### config.mk
export PLATFORM = ihp-sg13g2
export DESIGN_NAME = term_stream_encoder
export DESIGN_NICKNAME = d
export VERILOG_FILES = /design/src/rtl/term_stream_encoder.sv
export SDC_FILE = /design/constraint.sdc
export NUM_CORES = 1
export LEC_CHECK = 0
export ABC_AREA = 1
export BUFFER_PORTS_ARGS = -buffer_cell sg13g2_buf_2
export CAP_MARGIN = 15
export CORE_MARGIN = 20
export CORE_UTILIZATION = 50
export DETAILED_ROUTE_END_ITERATION = 8
export GPL_ROUTABILITY_DRIVEN = 0
export PLACE_DENSITY = 0.75
export SLEW_MARGIN = 20
export SYNTH_ARGS = -nofsm -noshare
export SYNTH_HDL_FRONTEND = slang
export SYNTH_SLANG_ARGS = --single-unit
### constraint.sdc
create_clock -name clk -period 3.03 [get_ports clk]
set_clock_uncertainty 0.15 [all_clocks]
set_input_delay 0.7575 -clock clk [delete_from_list [all_inputs] [get_ports clk]]
set_output_delay 0.7575 -clock clk [all_outputs]
set_load 0.1 [all_outputs]
### src/rtl/term_stream_encoder.sv
// term_stream_encoder: splits each operand into MSB-first power-of-two terms under a term budget.
// Optional macro TERM_STREAM_SIGNED_EN: two's-complement operands, magnitude streamed with a term_sign port.
module term_stream_encoder #(
    parameter int DATA_WIDTH = 8,
    parameter int MAX_TERMS  = 3,
    parameter int EXP_WIDTH  = $clog2(DATA_WIDTH),
    parameter int CNT_WIDTH  = 16
) (
    input  logic                  clk,
    input  logic                  reset,
    input  logic                  in_valid,
    output logic                  in_ready,
    input  logic [DATA_WIDTH-1:0] in_data,
    output logic                  term_valid,
    input  logic                  term_ready,
    output logic [EXP_WIDTH-1:0]  term_exp,
    output logic                  term_zero,
    output logic                  term_last,
    output logic                  term_trunc,
`ifdef TERM_STREAM_SIGNED_EN
    output logic                  term_sign,
`endif
    output logic [CNT_WIDTH-1:0]  trunc_count
);
    localparam int TW = $clog2(MAX_TERMS + 1);
    localparam logic [TW-1:0] LAST_TERM = TW'(MAX_TERMS - 1);

    typedef enum logic {IDLE, EMIT} state_t;

    state_t                r_state;
    logic [DATA_WIDTH-1:0] r_res;
    logic [TW-1:0]         r_cnt;
    logic                  r_ready;
    logic [DATA_WIDTH-1:0] w_clr;
    logic [DATA_WIDTH-1:0] w_mag;
    logic [EXP_WIDTH-1:0]  w_exp;
    logic                  w_emit;
    logic                  w_budget;
    logic                  w_accept;
    logic                  w_fire;

`ifdef TERM_STREAM_SIGNED_EN
    assign w_mag = in_data[DATA_WIDTH-1] ? -in_data : in_data;
`else
    assign w_mag = in_data;
`endif

    // Locate the highest set residual bit and form the residual with it removed
    always_comb begin
        w_exp = '0;
        for (int i = 0; i < DATA_WIDTH; i++)
            if (r_res[i]) w_exp = EXP_WIDTH'(i);
        w_clr = r_res;
        w_clr[w_exp] = 1'b0;
    end

    assign w_emit     = r_state == EMIT;
    assign w_budget   = r_cnt == LAST_TERM;
    assign w_accept   = r_state == IDLE && in_valid && r_ready;
    assign w_fire     = w_emit && term_ready;
    assign in_ready   = r_ready;
    assign term_valid = w_emit;
    assign term_exp   = w_emit ? w_exp : '0;
    assign term_zero  = w_emit && r_res == '0;
    assign term_last  = w_emit && (w_clr == '0 || w_budget);
    assign term_trunc = w_emit && w_budget && w_clr != '0;

    // Operand capture, per-beat residual/counter update and truncation tally
    always_ff @(posedge clk or posedge reset) begin
        if (reset) begin
            r_state     <= IDLE;
            r_res       <= '0;
            r_cnt       <= '0;
            r_ready     <= 1'b0;
            trunc_count <= '0;
        end else begin
            r_ready <= !w_emit;
            if (w_accept) begin
                r_state <= EMIT;
                r_res   <= w_mag;
                r_cnt   <= '0;
                r_ready <= 1'b0;
            end else if (w_fire) begin
                r_res <= w_clr;
                r_cnt <= r_cnt + 1'b1;
                if (term_last) begin
                    r_state <= IDLE;
                    r_ready <= 1'b1;
                    if (term_trunc && !(&trunc_count)) trunc_count <= trunc_count + 1'b1;
                end
            end
        end
    end

`ifdef TERM_STREAM_SIGNED_EN
    // Sign is latched at accept and held across all beats of the operand
    always_ff @(posedge clk or posedge reset) begin
        if (reset) term_sign <= 1'b0;
        else if (w_accept) term_sign <= in_data[DATA_WIDTH-1];
    end
`endif
endmodule

# ---- Word-level counts from Yosys, hierarchy flattened
# Index checks and enable logic that the tools add are counted.
dict set report word_totals {
  register_bits 28
  latch_bits 0
  mem_bits_rw 0
  romBits 0
  inputBits 12
  output_inout_bits 24
  elab_cells 54
  memories 0
}
dict set report classes {
  n_addsub 2
  multipliers 0
  div_mod_pow 0
  n_lt_le_gt_ge 2
  n_eq_ne 1
  shifts 0
  muxes 20
  bitwise_logic 4
  n_reduce_logical 20
}
# cell count
set op_table {}
lappend op_table {{$mux 3} 7}
lappend op_table {{$add 16x1->16 const B} 1}
lappend op_table {{$logic_not 8->1} 2}
lappend op_table {{$mux 8} 2}
lappend op_table {{$reduce_and 16->1} 1}
lappend op_table {{$logic_and 1x1->1} 9}
lappend op_table {{$and 8x8->8} 1}
lappend op_table {{$mux 1} 8}
lappend op_table {{$not 8->8} 1}
lappend op_table {{$reduce_bool 8->1} 1}
lappend op_table {{$lt 3x4->1 const B} 1}
lappend op_table {{$mux 2} 2}
lappend op_table {{$reduce_and 4->1} 1}
lappend op_table {{$reduce_bool 2->1} 2}
lappend op_table {{$demux 1 s3} 1}
lappend op_table {{$ge 3x1->1 const B} 1}
lappend op_table {{$add 2x1->2 const B} 1}
lappend op_table {{$eq 2x2->1 const B} 1}
lappend op_table {{$logic_not 1->1} 2}
lappend op_table {{$not 1->1} 2}
lappend op_table {{$reduce_and 2->1} 1}
lappend op_table {{$logic_or 1x1->1} 1}

# ---- Logic depth before layout (Yosys ltp)
# Gate-level depths: netlist of the first run.
dict set report depth {
  ltp_word 19
  mapped_depth 14
  ltp_nobuf 13
}

# ---- Worst setup path after synthesis of the first run
# No wires, ideal clock.
dict set report synth_timing {
  kind {flip-flop to output port}
  start {register r_state, in the netlist term_valid}
  end {output term_zero}
  arrival_ps 1957
  required_ps 2122
  setup_slack_ps 166
  path_stages_with_launch 3
  n_path_buf 0
  cell_sequence {dfrbpq_1 inv_1 nor4_1}
}
dict set report synth_via {
  elab_chain_cells 1
}
# item line_no
set synth_lines {}
lappend synth_lines {{start: declaration} 30} ;# state_t r_state;
lappend synth_lines {{start signal: assignment} 71} ;# r_state <= IDLE;
lappend synth_lines {{start signal: assignment} 79} ;# r_state <= EMIT;
lappend synth_lines {{start signal: assignment} 87} ;# r_state <= IDLE;
lappend synth_lines {{$logic_and 1x1->1} 64} ;# assign term_zero = w_emit && r_res == '0;
lappend synth_lines {{end: declaration} 17} ;# output logic term_zero,
# Every way passes these cells.

# ---- Final worst setup path of the first run
dict set report layout_timing {
  start {register r_res[7]}
  end {output term_last}
}
dict set report layout_via {
  elab_chain_cells 10
  elab_cells_between_ends 11
  cone_classes {2 x order compare; 3 x mux; 2 x bitwise; 4 x reduce/logical}
}
# item line_no
set layout_lines {}
lappend layout_lines {{start: declaration} 31} ;# logic [DATA_WIDTH-1:0] r_res;
lappend layout_lines {{start signal: assignment} 80} ;# r_res <= w_mag;
lappend layout_lines {{start signal: assignment} 84} ;# r_res <= w_clr;
lappend layout_lines {{$mux 3} 52} ;# if (r_res[i]) w_exp = EXP_WIDTH'(i);
lappend layout_lines {{$lt 3x4->1 (not written as such) or $ge 3x1->1 (tied branches)} 54} ;# w_clr[w_exp] = 1'b0;
lappend layout_lines {{$logic_and 1x1->1 (not written as such)} 54}
lappend layout_lines {{$mux 1 (not written as such)} 54}
lappend layout_lines {{$demux 1 s3} 54}
lappend layout_lines {{$not 8->8 (no source line)} n/a}
lappend layout_lines {{$and 8x8->8 (no source line) *} n/a}
lappend layout_lines {{$logic_not 8->1 *} 65} ;# assign term_last = w_emit && (w_clr == '0 || w_budget);
lappend layout_lines {{$logic_or 1x1->1 *} 65}
lappend layout_lines {{$logic_and 1x1->1 *} 65}
lappend layout_lines {{end: declaration} 18} ;# output logic term_last,
# Every way passes the cells marked *; elsewhere a longest branch is shown, timed or not.

==> out/metrics.cfg, run 1 <==
[cts]
post-cts-setup-buffers=0
cts_resized=0
cts_buffer_depth=2
postCtsHoldBufs=0
root_buffer=buf_4
clk_latency_ns=0.20
htree_levels=2
cts_tree=done
clk_pin_slew_ns=0.05
cts_inserted_buffers=5
clock-sinks=28

[setup_path]
worst-endpoint-arrival_ns=1.68
critPathMaxFanout=5
cp_top_family=simple AND/OR/NAND/NOR gates
slowest_delay_ns=0.22
cp_common_cell=nand2_1
reg2reg_to=trunc_count[2]$_DFFE_PP0P_
crit_required_ns=2.12
crit_chain=inv_1 > nand2_1 > nor2_1 > nand2_1 > nor3_1 > nand3_1 > nand2_1 > nand2_1 > nor2_1 > a21oi_1 > nor2_1 > buf_2
cp_num_buf_inv=2
crit_slowest_cell=buf_2
r2r_cells=11
rrSetupSlack_ns=0.89
reg2reg_from=trunc_count[1]$_DFFE_PP0P_
crit_path_start_kind=register
crit_type=reg -> out
cp-end-kind=primary output

[floorplanning]
die_h_um=116
core_um2=5450
rows=19
fp.dieW_um=116
start_util_pct=53.4
nWellTaps=0
io_pins=36
dieArea_um2=13500

[logic_synthesis]
synth_comb_area_leader=simple AND/OR/NAND/NOR gates
ys_types=22
synth_area_leaders=dfrbpq_1 47%, nand2_1 13%, nand3_1 6.6%
yosysSeqAreaShare_pct=47.2
muxShareOfSynthArea_pct=0
synthMostInstantiatedCell=nand2_1
syn_nets=217
ys_top_cells_by_count=54 x nand2_1, 28 x dfrbpq_1, 25 x inv_1, 21 x nand3_1, 16 x o21ai_1
ys_seq_elements=28
syn_inst=205
ys.flop_type=dfrbpq_1
synth_top_area_share_pct=47.2
synthSimpleGateAreaFrac_pct=29.5
synth_largest_area_cell=dfrbpq_1
ys.warnings.count=1
synth_compound_area_share_pct=11.3
avgSynthCellArea_um2=14.2
synth_xor_area_share_pct=4.99
synthesis.area_um2=2910

[sta]
min_period_ns=2.58
tightest_slew_ns=0.239
drv_fanout=0
rsz0062_at_grt=no
slew_violations=0
final.setup.tns_ns=0
timing.final.crit_share_pct=85.3
fin_hold_ws_ns=0.157
setup_violations=0
hold_viol=0
clock.fmax_mhz=387
slew_headroom_pct=90.5

[layout]
synthToLayoutAreaGrowth_pct=13.9
num_antenna_cells=0
fill_cells=297
final_nets=265
layout-drive-gt1-share_pct=18.7

[place]
dp_hpwl_um=4160
port_buffers=35

[hold_path]
hold_class=reg -> reg
holdCritStartpoint=trunc_count[3]$_DFFE_PP0P_
whs_endpoint=trunc_count[3]$_DFFE_PP0P_
hold_depth=2

[grt]
antenna_found_initial=0
grt_max_degree=9
overflow=0
grt_pass1_vias=1399
track_usage_pct=5.50
grt_pass1_wl_um=8450

[route]
wire_per_inst_um=20.6
ant_nets=0
routed_wl_um=5170
drtIter0Drc=71
via_per_inst=5.57
drc_errors=0
drt-pass1-iter-count=6
vias=1398

[power_and_ir_drop]
powerDensity_nw_per_um2=428
p_leak_uw=0.148
worst_ir_drop_vdd_mv=5.07

[run_status]
status=finished, final reports clean

[run]
drv_cap=0

## registers in the layout, summed over array words and instances (netlist names)
register and cells:
in_ready 1, r_res 8, term_valid 1, trunc_count 16, r_cnt 2
## area by class of cell
cell class / count / area (µm²) / area share, %
inverter: 25 / 136 / 4.11
sequential: 28 / 1370 / 41.4
multi-input combinational: 147 / 1330 / 40.2
timing repair buffer: 46 / 397 / 12.0
clock buffer: 5 / 72.6 / 2.19
## report_power, final
part           switching, µW  internal (µW)
sequential              43.3            612
clock                   74.4           61.1
combinational            485            141
## per-layer routing
| layer | GRT usage (%) | vias up | wire length [µm] |
|---|---|---|---|
| Metal1 | - | 782 | - |
| Metal2 | 14.0 | 590 | 2700 |
| Metal3 | 8.70 | 26 | 2320 |
| Metal4 | 0 | 0 | 150 |
| Metal5 | 0 | - | 0 |
## worst max path at each step
stage / start / endpoint / slack, ns / cells after the start
finish: r_res[7]$_DFFE_PP0P_ / term_last / 0.45 / 12
global route: r_res[7]$_DFFE_PP0P_ / term_last / 0.25 / 12
CTS: r_res[7]$_DFFE_PP0P_ / term_last / 0.46 / 12
detailed placement: r_res[7]$_DFFE_PP0P_ / term_last / 0.70 / 12
global placement: r_res[7]$_DFFE_PP0P_ / term_last / 0.70 / 12
floorplan: term_valid$_DFFE_PP0P_ / term_zero / 0.17 / 2
## cells by family after synthesis
group | count (synthesis)
AND/OR/NAND/NOR | 103
AO/OA/AOI/OAI | 34
flip-flops | 28
buffers and inverters | 30
XOR/XNOR | 10
## cell usage in the layout (no fill, tap or decap)
cell type	netlist	routed
nand2_1	54	54
buf_2	0	35
dfrbpq_1	28	28
inv_1	25	25
nand3_1	21	21
o21ai_1	16	16
a21oi_1	12	12
nor2_1	11	11
buf_1	2	11
xnor2_1	6	6
a21o_1	5	5
buf_4	2	5
nor3_2	4	4
xor2_1	4	4
nor3_1	3	3
nand2_2	3	3
nor2b_1	3	3
and2_1	1	1
a22oi_1	1	1
nand4_1	1	1
and3_1	1	1
nor4_1	1	1
## worst reg2reg max path: cells and delay by family, from the launching register on
family / cells / stage delay (ns)
buf+inv: 2 / 0.33
flops: 1 / 0.24
simple gates: 9 / 1.31
## through the flow
stage | instance area [µm²] | worst slack [ns] | utilization (%) | instances | power, µW
3_5_place_dp | 3240 | 0.701 | 59.4 | 246 | 1290
5_1_grt | 3310 | 0.246 | 60.8 | 251 | 1490
4_1_cts | 3310 | 0.463 | 60.8 | 251 | 1420
3_3_place_gp | 3240 | 0.705 | 59.4 | 246 | 1290
6_report | 3310 | 0.445 | 60.8 | 251 | 1420
2_1_floorplan | 2910 | 0.166 | - | 205 | 1160
Power figures use the tool's default switching activity.
==> run 2: changes to the inputs <==
CTS_CLUSTER_DIAMETER = 200   (was unset)
PLACE_DENSITY = 0.73   (was 0.75)
==> out/metrics.cfg, run 2 (synthesized netlist as in run 1, its figures left out) <==
[grt]
grt_pass1_wl_um=8010  ; -5.2%
antenna_found_initial=0  ; unchanged
track_usage_pct=5.20  ; -0.30 points
overflow=0  ; unchanged
grt_max_degree=9  ; unchanged
grt_pass1_vias=1380  ; -1.4%

[sta]
final.setup.tns_ns=0  ; unchanged
slew_violations=0  ; unchanged
setup_violations=0  ; unchanged
clock.fmax_mhz=386  ; -0.25%
tightest_slew_ns=0.318  ; +0.0791 ns
drv_fanout=0  ; unchanged
min_period_ns=2.59  ; +0.00645 ns
timing.final.crit_share_pct=85.5  ; +0.21 points
hold_viol=0  ; unchanged
rsz0062_at_grt=no
slew_headroom_pct=87.3  ; -3.2 points

[power_and_ir_drop]
swShare_pct=42.3  ; -0.20 points
powerDensity_nw_per_um2=429  ; about the same
p_clk_share_pct=9.5  ; about the same
power_uw=1410  ; -0.36%
p_leak_uw=0.148  ; -0.15%
power.switching_uw=598  ; -0.82%
seq_power_share_pct=46.5  ; +0.3 points
internal_power_uw=815  ; about the same
worst_ir_drop_vdd_mv=6.56  ; +30%
p_comb_share_pct=44.0  ; -0.2 points

[layout]
synthToLayoutAreaGrowth_pct=13.4
final_nets=263  ; -0.75%
num_antenna_cells=0  ; unchanged
final_cells=249  ; -0.80%
stdcell_area_um2=3290  ; -0.44%
final_util_pct=60.5  ; -0.27 points
final_cell_mix=54 x nand2_1, 35 x buf_2, 28 x dfrbpq_1, 25 x inv_1, 21 x nand3_1
largest-register=trunc_count
mostFrequentLayoutCell=nand2_1
layout-drive-gt1-share_pct=18.9  ; +0.15 points
top_regs=trunc_count (16), r_res (8), r_cnt (2)
largest_reg_flops=16  ; unchanged

[cts]
cts_resized=0  ; unchanged
clk_pin_slew_ns=0.05  ; about the same
postCtsHoldBufs=0  ; unchanged
clk_latency_ns=0.20  ; about the same
clock-sinks=28  ; unchanged
cts_tree=done
cts_buffer_depth=2  ; unchanged
post-cts-setup-buffers=0  ; unchanged
root_buffer=buf_4
htree_levels=2  ; unchanged
cts_inserted_buffers=5  ; unchanged

[floorplanning]
die_h_um=116  ; unchanged
rows=19  ; unchanged
nWellTaps=0  ; unchanged
fp.dieW_um=116  ; unchanged
dieArea_um2=13500  ; unchanged
core_um2=5450  ; unchanged
start_util_pct=53.4  ; unchanged
io_pins=36  ; unchanged

[setup_path]
crit_required_ns=2.12  ; about the same
r2r_cells=11  ; unchanged
reg2reg_to=trunc_count[6]$_DFFE_PP0P_
critPathMaxFanout=5  ; unchanged
worst-endpoint-arrival_ns=1.68  ; about the same
crit_start=r_res[7]$_DFFE_PP0P_
rrSetupSlack_ns=0.71  ; -0.18 ns
reg2reg_from=trunc_count[0]$_DFFE_PP0P_
crit_type=reg -> out
crit_path_start_kind=register
endpoint=term_last
cp-end-kind=primary output

[route]
routed_wl_um=5040  ; -2.6%
vias=1369  ; -2.1%
drtIter0Drc=97  ; +37%
drc_errors=0  ; unchanged
wire_per_inst_um=20.2  ; -1.8%
drt-pass1-iter-count=4  ; -2
via_per_inst=5.50  ; -1.3%
ant_nets=0  ; unchanged

[run_status]
status=finished, final reports clean

[hold_path]
hold_class=reg -> reg

[run]
drv_cap=0  ; unchanged

[place]
dp_hpwl_um=4010  ; -3.6%
dp.cells=244  ; -0.81%
port_buffers=35  ; unchanged
place_area_um2=3220  ; -0.45%

## run 2: changes by cell type in the layout (fill, tap and decap cells not counted)
cell,delta
buf_1,-2
## run 2: metrics by stage
step	hold WS (ns)	setup WS [ns]
CTS	0.160	0.451
finish	0.157	0.439
detailed placement	0.146	0.679
global placement	0.146	0.737
floorplan	0.128	0.166
global route	0.176	0.292
## run 2: per-layer routing
metal / wire (µm) / global-route usage [%] / vias to the layer above
Metal4: 39 / 0 / 0
Metal3: 2140 / 8.05 / 8
Metal1: - / - / 774
Metal2: 2850 / 13.5 / 587
Metal5: 0 / 0 / -
## run 2: how the worst min path moves through the flow
stage	start	depth (start not counted)	to	slack, ns
after global routing	trunc_count[8]$_DFFE_PP0P_	2	trunc_count[8]$_DFFE_PP0P_	0.18
after CTS	trunc_count[8]$_DFFE_PP0P_	2	trunc_count[8]$_DFFE_PP0P_	0.16
after floorplan	r_cnt[0]$_DFFE_PP0P_	1	r_cnt[0]$_DFFE_PP0P_	0.13
after global placement	trunc_count[8]$_DFFE_PP0P_	2	trunc_count[8]$_DFFE_PP0P_	0.15
after detailed placement	trunc_count[8]$_DFFE_PP0P_	2	trunc_count[8]$_DFFE_PP0P_	0.15
final	trunc_count[8]$_DFFE_PP0P_	2	trunc_count[8]$_DFFE_PP0P_	0.16
## run 2: worst max-delay path: stages, from the launching register on
cell and delay (ns):
dfrbpq_1 0.18, inv_1 0.08, nand2_1 0.10, nor2_1 0.12
nand2_1 0.09, nor3_1 0.17, nand3_1 0.13, nand2_1 0.07
nand2_1 0.05, nor2_1 0.13, a21oi_1 0.08, nor2_1 0.06
buf_2 0.22
## run 2: cell type report
| class | count | area, µm² |
|---|---|---|
| clock buffer | 5 | 72.6 |
| sequential | 28 | 1370 |
| timing repair buffer | 44 | 383 |
| fill | 308 | 2150 |
| inverter | 25 | 136 |
| multi-input combinational | 147 | 1330 |
## run 2: power groups by stage
stage,combinational [µW],clock [µW],sequential (µW)
final,622,134,657
after global routing,667,152,665
after CTS,625,139,657
after detailed placement,625,0,664
after global placement,622,0,663
after floorplan,411,0,750
==> run 3: changes to the inputs <==
ABC_AREA = unset   (was 1)
PLACE_DENSITY = 0.74   (was 0.73)
==> out/metrics.cfg, run 3 <==
[floorplanning]
start_util_pct=53.9  ; +0.50 points
nWellTaps=0  ; unchanged
io_pins=36  ; unchanged
dieArea_um2=12700  ; -5.7%
core_um2=4930  ; -9.5%
fp.dieW_um=113  ; -2.9%
rows=18  ; -1
die_h_um=113  ; -2.9%

[place]
port_buffers=35  ; unchanged
dp_hpwl_um=3790  ; -5.5%
dp.cells=196  ; -20%

[cts]
cts_inserted_buffers=5  ; unchanged
clk_pin_slew_ns=0.05  ; about the same
post-cts-setup-buffers=0  ; unchanged
cts_tree=done
htree_levels=2  ; unchanged
root_buffer=buf_4
cts_buffer_depth=2  ; unchanged
cts_resized=0  ; unchanged
postCtsHoldBufs=0  ; unchanged
clock-sinks=28  ; unchanged
clk_latency_ns=0.19  ; about the same

[logic_synthesis]
ys_types=30  ; +36%
ys_seq_elements=28  ; unchanged
ys.warnings.count=1  ; unchanged
synth_largest_area_cell=dfrbpq_1
synthesis.area_um2=2660  ; -8.6%
syn_inst=156  ; -24%
yosysSeqAreaShare_pct=51.6  ; +4.4 points
ys_top_cells_by_count=28 x dfrbpq_1, 16 x nand2_1, 14 x xnor2_1, 11 x o21ai_1
ys.flop_type=dfrbpq_1
syn_nets=168  ; -23%
synthMostInstantiatedCell=dfrbpq_1
avgSynthCellArea_um2=17.0  ; +20%
synth_area_leaders=dfrbpq_1 52%, xnor2_1 7.7%, nand2_1 4.4%
synth_top_area_share_pct=51.6  ; +4.4 points

[layout]
mostFrequentLayoutCell=buf_2
final_cell_mix=35 x buf_2, 28 x dfrbpq_1, 16 x nand2_1, 14 x xnor2_1
largest_reg_flops=16  ; unchanged
top_regs=trunc_count (16), r_res (8), r_cnt (2)
synthToLayoutAreaGrowth_pct=15.0
final_nets=215  ; -18%
num_antenna_cells=0  ; unchanged
final_cells=201  ; -19%
final_util_pct=62.0  ; +1.5 points
layout-drive-gt1-share_pct=21.9  ; +3.0 points
largest-register=trunc_count

[route]
drt-pass1-iter-count=4  ; unchanged
routed_wl_um=4710  ; -6.4%
via_per_inst=6.00  ; +9.1%
vias=1206  ; -12%
ant_nets=0  ; unchanged
drtIter0Drc=75  ; -23%
drc_errors=0  ; unchanged
wire_per_inst_um=23.4  ; +16%

[hold_path]
hold_class=reg -> reg
holdCritStartpoint=trunc_count[4]$_DFFE_PP0P_
whs_endpoint=trunc_count[4]$_DFFE_PP0P_
hold_depth=1  ; -1

[sta]
final.setup.tns_ns=0  ; unchanged
slew_headroom_pct=88.9  ; +1.6 points
timing.final.crit_share_pct=76.9  ; -8.6 points
drv_fanout=0  ; unchanged
setup_violations=0  ; unchanged
hold_viol=0  ; unchanged
min_period_ns=2.33  ; -0.260 ns
clock.fmax_mhz=429  ; +11%
rsz0062_at_grt=no
slew_violations=0  ; unchanged
tightest_slew_ns=0.279  ; -0.0394 ns

[setup_path]
critPathMaxFanout=6  ; +1
crit_slowest_cell=dfrbpq_1
reg2reg_to=trunc_count[11]$_DFFE_PP0P_
crit_path_start_kind=register
crit_start=r_res[5]$_DFFE_PP0P_
crit_required_ns=2.12  ; about the same
cp-end-kind=primary output
slowest_delay_ns=0.25  ; +0.03 ns
crit_chain=nor2_2 > a221oi_1 > nor4_1 > nor3_1 > and3_1 > buf_2
worst-endpoint-arrival_ns=1.42  ; -0.26 ns
rrSetupSlack_ns=1.25  ; +0.54 ns
reg2reg_from=r_res[5]$_DFFE_PP0P_
r2r_cells=8  ; -3
crit_type=reg -> out

[grt]
grt_pass1_wl_um=7640  ; -4.6%
track_usage_pct=5.45  ; +0.24 points
grt_pass1_vias=1266  ; -8.3%
grt_max_degree=9  ; unchanged
overflow=0  ; unchanged
antenna_found_initial=0  ; unchanged

[power_and_ir_drop]
powerDensity_nw_per_um2=467  ; +8.8%
power_uw=1430  ; +0.90%
worst_ir_drop_vdd_mv=3.17  ; -52%
p_leak_uw=0.131  ; -12%

[run_status]
status=finished, final reports clean

[run]
drv_cap=0  ; unchanged

## run 3: cell types whose count changed after synthesis, sizes merged, moves of 5 or more
| cell | delta |
|---|---|
| xnor2 | +8 |
| nand2 | -41 |
| o21ai | -5 |
| nand4 | +9 |
| nand3 | -13 |
| inv | -15 |
## run 3: area by class of cell
class / count / area, µm²
flip-flops and latches: 28 / 1370
clock buffers: 5 / 72.6
inverters: 10 / 56.2
fillers: 262 / 1880
multi-input cells: 112 / 1160
repair buffers: 46 / 397
## run 3: worst max path at each step
stage / to / slack [ns] / cells past startpoint
after global placement: trunc_count[10]$_DFFE_PP0P_ / 0.91 / 8
after floorplan: term_zero / 0.17 / 3
final: term_trunc / 0.70 / 6
after CTS: term_trunc / 0.71 / 6
after global routing: term_trunc / 0.59 / 6
after detailed placement: trunc_count[11]$_DFFE_PP0P_ / 0.83 / 8
## run 3: kinds of logic (layout without fill, tap and decap cells)
kind of cell / Yosys count / after routing / synth area share, %
flops: 28 / 28 / 51.6
xor+xnor: 14 / 14 / 7.65
simple gates: 68 / 68 / 24.3
mux: 1 / 1 / 0.683
compound gates: 29 / 29 / 10.9
buf+inv: 16 / 61 / 4.78
## run 3: layer usage
layer / global-route usage, % / vias up / routed length [µm]
Metal1: - / 657 / -
Metal2: 13.8 / 537 / 2570
Metal3: 8.68 / 12 / 2090
Metal4: 0 / 0 / 54
Metal5: 0 / - / 0
## run 3: power breakdown
| part | internal, µW | switching, µW |
|---|---|---|
| sequential | 618 | 58.4 |
| clock | 61.0 | 70.8 |
| combinational | 153 | 463 |
## run 3: per-stage QoR
step	setup slack [ns]	hold WS [ns]	cell area [µm²]
3_3_place_gp	0.913	0.130	2980
6_report	0.699	0.144	3060
3_5_place_dp	0.830	0.137	2980
5_1_grt	0.591	0.163	3060
4_1_cts	0.706	0.150	3060
2_1_floorplan	0.175	0.131	2660
## run 3: worst max-delay path, delay by kind of cell (launching register included)
kind | cells | cell delay, ns
compound gates | 1 | 0.17
simple gates | 4 | 0.59
flops | 1 | 0.25
buf+inv | 1 | 0.22
